$ cat src/rtl/peri_timer.sv
// Memory-mapped 8-bit timer peripheral: prescaled up-counter with one-shot or
// auto-reload overflow, sticky overflow flag and a registered interrupt request.
module peri_timer #(
  parameter logic [7:0] BASE_ADDR = 8'h10
) (
  input  logic       clk_ip,
  input  logic       reset_n_ip,
  input  logic [7:0] addr_ip,
  input  logic [7:0] data_ip,
  input  logic       wr_en_ip,
  input  logic       rd_en_ip,
  output logic [7:0] data_op,
  output logic       irq_op
);

  localparam logic [1:0] OFF_CTRL   = 2'd0;
  localparam logic [1:0] OFF_FLAG   = 2'd1;
  localparam logic [1:0] OFF_COUNT  = 2'd2;
  localparam logic [1:0] OFF_RELOAD = 2'd3;

  logic [7:0] offset;
  logic       hit;
  logic [1:0] reg_sel;
  logic       wr_ctrl;
  logic       wr_flag;
  logic       wr_count;
  logic       wr_reload;

  logic       en;
  logic       arl;
  logic       ie;
  logic [1:0] ps;
  logic       ovf;
  logic [7:0] count;
  logic [7:0] reload;
  logic [5:0] presc;

  logic       tick;
  logic       ovf_evt;
  logic [7:0] ctrl_val;

  // Address decode: the block owns BASE_ADDR..BASE_ADDR+3.
  assign offset    = addr_ip - BASE_ADDR;
  assign hit       = (offset[7:2] == 6'd0);
  assign reg_sel   = offset[1:0];
  assign wr_ctrl   = wr_en_ip && hit && (reg_sel == OFF_CTRL);
  assign wr_flag   = wr_en_ip && hit && (reg_sel == OFF_FLAG);
  assign wr_count  = wr_en_ip && hit && (reg_sel == OFF_COUNT);
  assign wr_reload = wr_en_ip && hit && (reg_sel == OFF_RELOAD);

  assign ctrl_val  = {2'b00, ps, 1'b0, ie, arl, en};

  always_comb begin
    tick = 1'b0;
    case (ps)
      2'b00:   tick = en;
      2'b01:   tick = en && (&presc[1:0]);
      2'b10:   tick = en && (&presc[3:0]);
      default: tick = en && (&presc);
    endcase
  end

  // A CPU write to COUNT overrides the tick entirely, so it also masks overflow.
  assign ovf_evt = tick && (count == 8'hFF) && !wr_count;

  always_ff @(posedge clk_ip) begin
    if (!reset_n_ip) begin
      en  <= 1'b0;
      arl <= 1'b0;
      ie  <= 1'b0;
      ps  <= 2'b00;
    end else if (wr_ctrl) begin
      en  <= data_ip[0];
      arl <= data_ip[1];
      ie  <= data_ip[2];
      ps  <= data_ip[5:4];
    end else if (ovf_evt && !arl) begin
      en  <= 1'b0;
    end
  end

  always_ff @(posedge clk_ip) begin
    if (!reset_n_ip || wr_ctrl || !en) begin
      presc <= 6'd0;
    end else begin
      presc <= presc + 6'd1;
    end
  end

  always_ff @(posedge clk_ip) begin
    if (!reset_n_ip) begin
      count <= 8'h00;
    end else if (wr_count) begin
      count <= data_ip;
    end else if (ovf_evt) begin
      count <= arl ? reload : 8'h00;
    end else if (tick) begin
      count <= count + 8'd1;
    end
  end

  always_ff @(posedge clk_ip) begin
    if (!reset_n_ip) begin
      reload <= 8'h00;
    end else if (wr_reload) begin
      reload <= data_ip;
    end
  end

  // Overflow set has priority over a simultaneous write-1-to-clear.
  always_ff @(posedge clk_ip) begin
    if (!reset_n_ip) begin
      ovf    <= 1'b0;
      irq_op <= 1'b0;
    end else begin
      if (ovf_evt) begin
        ovf <= 1'b1;
      end else if (wr_flag && data_ip[0]) begin
        ovf <= 1'b0;
      end
      irq_op <= ovf && ie;
    end
  end

  // Every register resets to zero, so gating with reset yields the reset values.
  always_comb begin
    data_op = 8'h00;
    if (rd_en_ip && hit && reset_n_ip) begin
      case (reg_sel)
        OFF_CTRL:  data_op = ctrl_val;
        OFF_FLAG:  data_op = {7'b0, ovf};
        OFF_COUNT: data_op = count;
        default:   data_op = reload;
      endcase
    end
  end

endmodule

$ cat config.mk
export PLATFORM = ihp-sg13g2
export DESIGN_NAME = peri_timer
export DESIGN_NICKNAME = d
export VERILOG_FILES = /design/src/rtl/peri_timer.sv
export SDC_FILE = /design/constraint.sdc
export NUM_CORES = 1
export LEC_CHECK = 0
export ABC_AREA = 1
export BUFFER_PORTS_ARGS = -buffer_cell sg13g2_buf_2
export CORE_MARGIN = 20
export CORE_UTILIZATION = 57
export DETAILED_ROUTE_END_ITERATION = 8
export PLACE_DENSITY = 0.9
export SYNTH_ARGS = -nofsm -noshare
export SYNTH_HDL_FRONTEND = slang
export SYNTH_SLANG_ARGS = --single-unit
$ cat constraint.sdc
create_clock -name clk_ip -period 1.3 [get_ports clk_ip]
set_clock_uncertainty 0.15 [all_clocks]
set_input_delay 0.13 -clock clk_ip [delete_from_list [all_inputs] [get_ports clk_ip]]
set_output_delay 0.13 -clock clk_ip [all_outputs]
set_load 0.01 [all_outputs]
==> flow_metrics.py, run 1 <==
metrics = {
    "run_status": {
        "status": "finished, violations left",
        "failed_checks": "setup timing",
    },
    "drt": {
        "wl_metal3_um": 2880,
        "metal2Wirelength_um": 4100,
        "drtPass1Iterations": 4,
        "finalWirelength_um": 7460,
        "vias": 1996,
        "drt_iter0_drc": 116,
        "wl_metal4_um": 473,
        "avgRoutedWirePerCell_um": 20.9,
        "vias_per_cell": 5.59,
        "drc": 0,
        "antenna_left": 0,
    },
    "worst_setup_path": {
        "worstSetupStartpointType": "flop",
        "r2r-end": "count[2]",
        "reg2reg_slack_ps": -20,
        "cp-end-kind": "flop",
        "crit_type": "reg2reg",
        "timing.rr.start": "count[0]",
        "crit_arrival_ps": 1260,
        "path_max_fanout": 8,
        "r2r_cells": 9,
        "cp.required_ps": 1240,
    },
    "timing": {
        "grt_setup_unrepaired": "yes",
        "fin_ws_ps": -20.7,
        "timing.fmax_mhz": 757,
        "fin_tns_setup_ps": -26.7,
        "fin_crit_ps": 1320,
        "post-route-period-util_pct": 102,
        "slew_violations": 0,
        "setup_viol": 4,
        "hold_viol_final": 0,
        "worst_pin_slew_ps": 207,
        "drv_fanout": 0,
        "worst_slew_margin_rel_pct": 91.8,
    },
    "floorplan": {
        "die_area_um2": 13300,
        "die_x_um": 115,
        "pin_count": 29,
        "initial_core_util_pct": 60.2,
        "coreArea_um2": 5380,
        "fp-row-count": 19,
        "die_y_um": 115,
        "taps": 0,
    },
    "cells_and_area": {
        "regArea_um2": 1430,
        "multiInputGateArea_um2": 1530,
        "drive_gt1_share_pct": 18.8,
        "stdcell_area_um2": 4250,
        "num-fill-cells": 214,
        "fin_nets": 376,
        "diodes": 0,
        "area_growth_pct": 31.4,
    },
    "synthesis": {
        "yosysSeqAreaShare_pct": 43.9,
        "synth_top_area_share_pct": 43.9,
        "synth.distinct_cells": 25,
        "synth-compound-area-share_pct": 18.9,
        "synth_largest_area_cell": "dfrbpq_1",
        "syn_area_um2": 3240,
        "synth_area_leaders": "dfrbpq_1 (44%), nand2_1 (12%), a21oi_1 (12%)",
        "synth_comb_area_leader": "simple AND/OR/NAND/NOR gates",
        "synth_commonest_cells": "nand2_1 (55), a21oi_1 (43), inv_1 (39)",
        "yosysMostFrequentCell": "nand2_1",
        "synth_simple_gate_area_share_pct": 26.8,
        "avgSynthCellArea_um2": 12.8,
        "muxShareOfSynthArea_pct": 0,
        "yosys_warnings": 1,
        "ys_seq_elements": 29,
        "synthXorXnorAreaFrac_pct": 0.448,
        "yosys_most_used_dff": "dfrbpq_1",
        "synthCells": 252,
    },
    "clock_tree": {
        "cts_num_sinks": 29,
        "htree_num_levels": 3,
        "clkLatencyLatePin_ps": 230,
        "cts_tree": "built",
        "path_clk_slew_ps": 30,
        "cts-root-buf": "buf_4",
        "numCtsBuffers": 9,
        "cts_buffer_depth": 2,
    },
    "worst_hold_path": {
        "hold_end": "presc[5]",
        "hold_depth": 3,
        "hold_start": "reset_n_ip",
        "hold_path.class": "in2reg",
    },
    "placement": {
        "gp_congestion": 0.493,
        "dpl.hpwl_um": 5440,
        "port_buffers": 28,
        "pre_cts_slack_ps": -5.26,
        "place_area_um2": 3870,
    },
    "grt": {
        "grt_max_degree": 9,
        "antenna_found_initial": 0,
        "grt_pass1_wl_um": 11800,
        "grt_overflow": 0,
        "grt_use_total_pct": 7.95,
        "grt_pass1_vias": 1915,
    },
    "pwr": {
        "cellLeakagePower_nw": 99.1,
        "ir_worst_vdd_v": 0.00502,
        "powerDensity_nw_per_um2": 417,
    },
    "job": {
        "maxCapViolCount": 0,
    },
}
[cell type report]
type | count | share of cell area [%]
Clock buffer | 9 | 3.07
Clock inverter | 3 | 0.384
Inverter | 43 | 5.67
Multi-Input combinational cell | 172 | 35.9
Sequential cell | 29 | 33.6
Tie cell | 29 | 4.95
Timing Repair Buffer | 72 | 16.4
[where the power goes]
group	switching (mW)	total [mW]	internal, mW
Sequential	0.000497	1.21	1.21
Clock	0.218	0.478	0.259
Combinational	0.0510	0.0887	0.0377
[registers in the layout (all words and copies together) (netlist names)]
signal	cells
count	8
reload	8
en	1
ps	2
ie	1
irq_op	1
ovf	1
arl	1
presc	6
[how the worst max path moves through the flow]
stage | to | start | slack (ps)
after floorplan | count[7] | count[1] | 70
after global placement | count[7] | addr_ip[6] | 40
after detailed placement | count[7] | addr_ip[6] | -5
after CTS | count[4] | presc[0] | 0.9
after global routing | count[2] | count[0] | -100
final | count[2] | count[0] | -20
[cell usage in the layout, fill, tap and decap left out, types with 4 or more instances in the layout]
cell type,instances
nor2_1,18
tiehi,29
buf_2,30
nor3_1,5
buf_4,10
a22oi_1,7
dlygate4sd3_1,9
nand2_2,8
dfrbpq_1,24
o21ai_1,13
buf_1,30
nand2_1,49
inv_2,4
dfrbpq_2,5
a21oi_1,41
inv_1,42
nand3_1,14
[layer usage]
layer   GRT usage (%)  vias to the layer above  part of all wire (%)
Metal5              0                        -                     0
Metal4          0.352                        0                   6.3
Metal3           11.0                       99                    39
Metal2           21.9                      875                    55
Metal1              -                     1022                     -
[metrics by stage]
step	hold WS, ps	power, mW	instances	utilization [%]
finish	36.9	1.77	357	79.1
global route	32.3	1.83	357	79.1
CTS	1.24	1.77	352	77.5
detailed placement	125	1.29	330	72.0
global placement	122	1.28	330	72.0
floorplan	91.8	1.25	280	-
[critical path: stages (launching register included)]
cell,delay (ps)
dfrbpq_2,200
nand2_2,70
nor3_2,110
nand3_1,140
nor3_2,160
buf_8,120
nand3_1,70
nand2_1,40
nand2_1,60
a21oi_1,70
[what timing repair did]
item / CTS / global route
pin swaps: 1 / 16
hold buffers: 8 / 1
setup endpoints to repair: 1 / 10
gates resized for setup: 0 / 14
setup buffers: 2 / 4
hold endpoints to repair: 10 / 1
[cell families after synthesis]
| family | count (synthesis) |
|---|---|
| xor+xnor | 1 |
| buf+inv | 50 |
| simple gates | 106 |
| other cells | 1 |
| compound gates | 65 |
| flops | 29 |
No activity file was read; power rests on OpenSTA's default activity.
==> inputs of run 2 (changes only) <==
Settings changed: CORE_UTILIZATION 57 to 50, PLACE_DENSITY 0.9 to 0.81.
==> run 2 against run 1 <==
Net effect: the flow still finishes with violations (setup timing); register-to-register slack hardly changed; flip-flop and latch count stayed put; die area is 9.0% higher; fmax is 0.32% higher; global-route usage is 1.1 points lower; clock power is 2% higher; setup slack better by 4.2 ps; final area is 1.1% higher; core utilization is 8.2 points lower; total power is 0.29% higher; critical path type unchanged; critical endpoint unchanged; highest routed layer unchanged.
==> flow_metrics.py, run 2 (synthesis results as in run 1) <==
metrics = {
    "run_status": {
        "status": "finished, violations left",
        "failed_checks": "setup timing",
    },
    "timing": {
        "grt_setup_unrepaired": "yes",
        "timing.fmax_mhz": 760,
        "drv_fanout": 0,
        "setup_viol": 1,
        "slew_violations": 0,
        "post-route-period-util_pct": 101,
        "fin_ws_ps": -16.5,
        "hold_viol_final": 0,
        "fin_crit_ps": 1320,
        "worst_slew_margin_rel_pct": 92.2,
        "fin_tns_setup_ps": -16.5,
        "worst_pin_slew_ps": 196,
    },
    "drt": {
        "finalWirelength_um": 6910,
        "avgRoutedWirePerCell_um": 19.1,
        "wl_metal3_um": 3020,
        "drc": 0,
        "wl_metal4_um": 324,
        "drtPass1Iterations": 4,
        "antenna_left": 0,
        "metal2Wirelength_um": 3570,
        "vias": 1967,
        "vias_per_cell": 5.45,
        "drt_iter0_drc": 99,
    },
    "floorplan": {
        "die_area_um2": 14500,
        "die_x_um": 120,
        "coreArea_um2": 6060,
        "pin_count": 29,
        "taps": 0,
        "die_y_um": 120,
        "initial_core_util_pct": 53.4,
        "fp-row-count": 20,
    },
    "clock_tree": {
        "cts_num_sinks": 29,
        "cts_buffer_depth": 2,
        "cts_tree": "built",
        "clkLatencyLatePin_ps": 220,
        "path_clk_slew_ps": 40,
        "cts-root-buf": "buf_4",
        "numCtsBuffers": 9,
        "htree_num_levels": 3,
    },
    "pwr": {
        "cellLeakagePower_nw": 127,
        "powerDensity_nw_per_um2": 414,
        "ir_worst_vdd_v": 0.00566,
    },
    "placement": {
        "port_buffers": 28,
        "dpl.hpwl_um": 5140,
        "gp_congestion": 0.535,
    },
    "worst_setup_path": {
        "timing.rr.start": "count[1]",
        "critPathMaxStageDelay_ps": 200,
        "critPathSlowestCell": "dfrbpq_2",
        "r2r_cells": 9,
        "crit_chain": "nand2_2 -> nor3_2 -> nand3_1 -> nor3_2 -> buf_2 -> nand3_1 -> nand2_1 -> nand2_2 -> a21oi_2",
        "path_max_fanout": 6,
        "crit_type": "reg2reg",
        "r2r-end": "count[2]",
        "reg2reg_slack_ps": -20,
        "cp.required_ps": 1240,
        "worstSetupStartpointType": "flop",
        "crit_arrival_ps": 1260,
        "cp-end-kind": "flop",
    },
    "job": {
        "maxCapViolCount": 0,
    },
    "cells_and_area": {
        "drive_gt1_share_pct": 20.2,
        "final_core_utilization_pct": 71.0,
        "final_cell_mix": "nand2_1 (48), inv_1 (42), a21oi_1 (36)",
        "area_growth_pct": 32.8,
        "layout_commonest_cell": "nand2_1",
        "num-fill-cells": 315,
        "diodes": 0,
        "fin_nets": 380,
        "reg_top3": "count x8, reload x8, presc x6",
    },
    "grt": {
        "antenna_found_initial": 0,
        "grt_pass1_wl_um": 10900,
        "grt_overflow": 0,
        "grt_pass1_vias": 1863,
        "grt_max_degree": 9,
        "grt_use_total_pct": 6.88,
    },
    "worst_hold_path": {
        "hold_path.class": "in2reg",
        "hold_start": "reset_n_ip",
        "hold_end": "ie",
        "hold_depth": 4,
    },
}
[run 2: cell type report]
class / count / area (µm²) / share of cell area [%]
Clock buffer: 9 / 131 / 3.04
Clock inverter: 3 / 16.3 / 0.380
Tie cell: 29 / 210 / 4.89
Multi-Input combinational cell: 172 / 1570 / 36.4
Sequential cell: 29 / 1430 / 33.2
Inverter: 43 / 241 / 5.61
Timing Repair Buffer: 76 / 708 / 16.5
[run 2: worst max-delay path by stage]
stage / start / end / slack (ps) / depth (start not counted)
after floorplan: count[1] / count[7] / 70 / 8
after global placement: addr_ip[6] / reload[7] / 3 / 9
after detailed placement: addr_ip[2] / reload[6] / -20 / 9
after CTS: count[1] / count[1] / 6 / 9
after global routing: presc[1] / count[0] / -80 / 11
final: count[1] / count[2] / -20 / 9
[run 2: where the power goes]
| part | switching [mW] | internal [mW] |
|---|---|---|
| combinational | 0.0479 | 0.0378 |
| clock | 0.227 | 0.259 |
| sequential | 0.000489 | 1.21 |
| total | 0.275 | 1.50 |
[run 2: repair_timing]
action	4_1_cts	5_1_grt
hold endpoints to repair	13	0
endpoints found under the setup margin	4	10
hold buffers	9	0
setup buffers	1	7
pin swaps	1	15
resized for setup	1	20
[run 2: through the flow]
stage / hold WS [ps] / total power [mW] / std cells / instance area (µm²) / setup WS (ps)
after CTS: 55.5 / 1.78 / 354 / 4170 / 5.65
after floorplan: 91.8 / 1.25 / 280 / 3440 / 72.0
after detailed placement: 146 / 1.29 / 332 / 3870 / -15.5
final: 65.5 / 1.78 / 361 / 4300 / -16.5
after global placement: 132 / 1.28 / 332 / 3870 / 3.16
after global routing: 60.5 / 1.83 / 361 / 4300 / -82.9
[run 2: metal layers]
| layer | up-vias | track usage [%] | share of wire (%) |
|---|---|---|---|
| Metal4 | 0 | 0.0667 | 4.7 |
| Metal5 | - | 0 | 0 |
| Metal1 | 1030 | - | - |
| Metal3 | 57 | 10.7 | 44 |
| Metal2 | 880 | 17.6 | 52 |
[run 2: worst max-delay path, delay by kind of cell, from the launching register on]
kind            cells  cell delay [ps]
simple gates        7              650
flops               1              200
buf+inv             1              130
compound gates      1               70
==> inputs of run 3 (changes only) <==
Settings changed: CTS_CLUSTER_SIZE set to 4, PLACE_DENSITY 0.81 to unset, PLACE_DENSITY_LB_ADDON set to 0.25.
==> run 3 against run 2 <==
Net effect: the flow now finishes without violations; routed wire length is 1.4% lower; die area unchanged; critical path depth rose by 2; sequential power barely moved; register-to-register slack improved by 30 ps.
==> flow_metrics.py, run 3 (synthesis results as in run 1) <==
metrics = {
    "worst_setup_path": {
        "r2r_cells": 11,
        "cp.required_ps": 1240,
        "cp_common_cell": "nand2_2",
        "critPathSlowestCell": "dfrbpq_2",
        "path_max_fanout": 8,
        "crit_type": "reg2reg",
        "r2r-end": "count[0]",
        "timing.rr.start": "presc[0]",
        "critPathMaxStageDelay_ps": 190,
        "crit_arrival_ps": 1230,
        "cp-end-kind": "flop",
        "worstSetupStartpointType": "flop",
        "reg2reg_slack_ps": 9,
        "crit_chain": "nand2_2 -> nor3_2 -> nand2_1 -> nand2_2 -> nand2_2 -> nor2b_2 -> buf_8 -> nand3_1 -> nand2_1 -> nand2_2 -> a21oi_2",
    },
    "clock_tree": {
        "path_clk_slew_ps": 40,
        "clkLatencyLatePin_ps": 220,
        "cts-root-buf": "buf_4",
        "numCtsBuffers": 9,
        "cts_num_sinks": 29,
        "cts_tree": "built",
        "cts_buffer_depth": 2,
        "htree_num_levels": 3,
    },
    "cells_and_area": {
        "drive_gt1_share_pct": 20.0,
        "layout_commonest_cell": "nand2_1",
        "reg_top3": "count x8, reload x8, presc x6",
        "area_growth_pct": 33.2,
        "fin_nets": 379,
        "num-fill-cells": 312,
        "final_cell_mix": "nand2_1 (48), inv_1 (42), a21oi_1 (40)",
        "stdcell_area_um2": 4310,
        "diodes": 0,
    },
    "timing": {
        "grt_setup_unrepaired": "yes",
        "slew_violations": 0,
        "fin_crit_ps": 1290,
        "drv_fanout": 0,
        "hold_viol_final": 0,
        "post-route-period-util_pct": 99.3,
        "worst_slew_margin_rel_pct": 92.2,
        "worst_pin_slew_ps": 195,
        "fin_ws_ps": 9.20,
        "setup_viol": 0,
        "timing.fmax_mhz": 775,
    },
    "worst_hold_path": {
        "hold_path.class": "in2reg",
        "hold_depth": 3,
        "hold_end": "reload[3]",
        "hold_start": "data_ip[3]",
    },
    "drt": {
        "antenna_left": 0,
        "maxUsedRoutingLayer": "Metal5",
        "drt_iter0_drc": 125,
        "wl_metal4_um": 355,
        "avgRoutedWirePerCell_um": 18.9,
        "drtPass1Iterations": 4,
        "vias": 1886,
        "vias_per_cell": 5.24,
        "metal2Wirelength_um": 3700,
        "wl_metal3_um": 2740,
        "finalWirelength_um": 6810,
        "drc": 0,
    },
    "placement": {
        "dpl.hpwl_um": 5290,
        "port_buffers": 28,
        "place_area_um2": 3880,
        "gp_congestion": 0.496,
        "pre_cts_slack_ps": -7.03,
    },
    "floorplan": {
        "taps": 0,
        "pin_count": 29,
        "initial_core_util_pct": 53.4,
        "die_y_um": 120,
        "die_x_um": 120,
        "fp-row-count": 20,
        "coreArea_um2": 6060,
        "die_area_um2": 14500,
    },
    "pwr": {
        "cellLeakagePower_nw": 130,
        "ir_worst_vdd_v": 0.0169,
        "powerDensity_nw_per_um2": 411,
    },
    "grt": {
        "grt_use_total_pct": 6.78,
        "grt_overflow": 0,
        "grt_max_degree": 9,
        "grt_pass1_wl_um": 10700,
        "antenna_found_initial": 0,
        "grt_pass1_vias": 1831,
    },
    "run_status": {
        "status": "completed",
    },
    "job": {
        "maxCapViolCount": 0,
    },
}
[run 3: cell count changes in the layout (fill, tap and decap cells not counted), moves of 2 or more]
cell	delta
a21oi_2	-4
a21oi_1	+4
buf_2	-2
buf_8	+2
buf_1	-2
[run 3: worst max-delay path by stage]
stage | start | slack [ps] | end | cells after the start
after floorplan | count[1] | 70 | count[7] | 8
after global placement | addr_ip[6] | 0.09 | count[1] | 11
after detailed placement | addr_ip[6] | -7 | count[0] | 11
after CTS | presc[0] | 4 | count[6] | 11
after global routing | count[0] | -70 | count[3] | 9
final | presc[0] | 9 | count[0] | 11
[run 3: worst max-delay path, delay by kind of cell (launching register included)]
kind | cells | cell delay, ps
AND/OR/NAND/NOR | 9 | 680
AO/OA/AOI/OAI | 1 | 50
flip-flops | 1 | 190
buffers and inverters | 1 | 100
[run 3: stage by stage]
stage               instances  total power [mW]  setup TNS [ps]  hold WS (ps)  util [%]
floorplan                 280              1.25               0          91.8         -
global placement          329              1.28               0           120      64.1
detailed placement        329              1.28           -7.03           141      64.1
CTS                       350              1.78               0          6.80      69.0
global route              360              1.84            -486          16.1      71.2
finish                    360              1.77               0          17.1      71.2
[run 3: area by class of cell]
cell class	count	area, µm²	area share [%]
Multi-Input combinational cell	172	1550	35.9
Clock inverter	3	16.3	0.379
Clock buffer	9	131	3.03
Timing Repair Buffer	75	737	17.1
Tie cell	29	210	4.88
Sequential cell	29	1430	33.2
Inverter	43	241	5.60
[run 3: timing repair]
action	4_1_cts	5_1_grt
setup buffers	0	10
hold buffers	9	0
endpoints found under the hold margin	13	0
endpoints found under the setup margin	0	11
gates resized for setup	0	17
[run 3: power by group]
group          switching [mW]  internal, mW
logic                  0.0461        0.0379
clock network           0.221         0.259
registers            0.000555          1.21
[run 3: metal layers]
metal   GRT usage [%]  up-vias
Metal1              -     1024
Metal2           17.9      812
Metal3           10.2       48
Metal4              0        2
Metal5              0        -
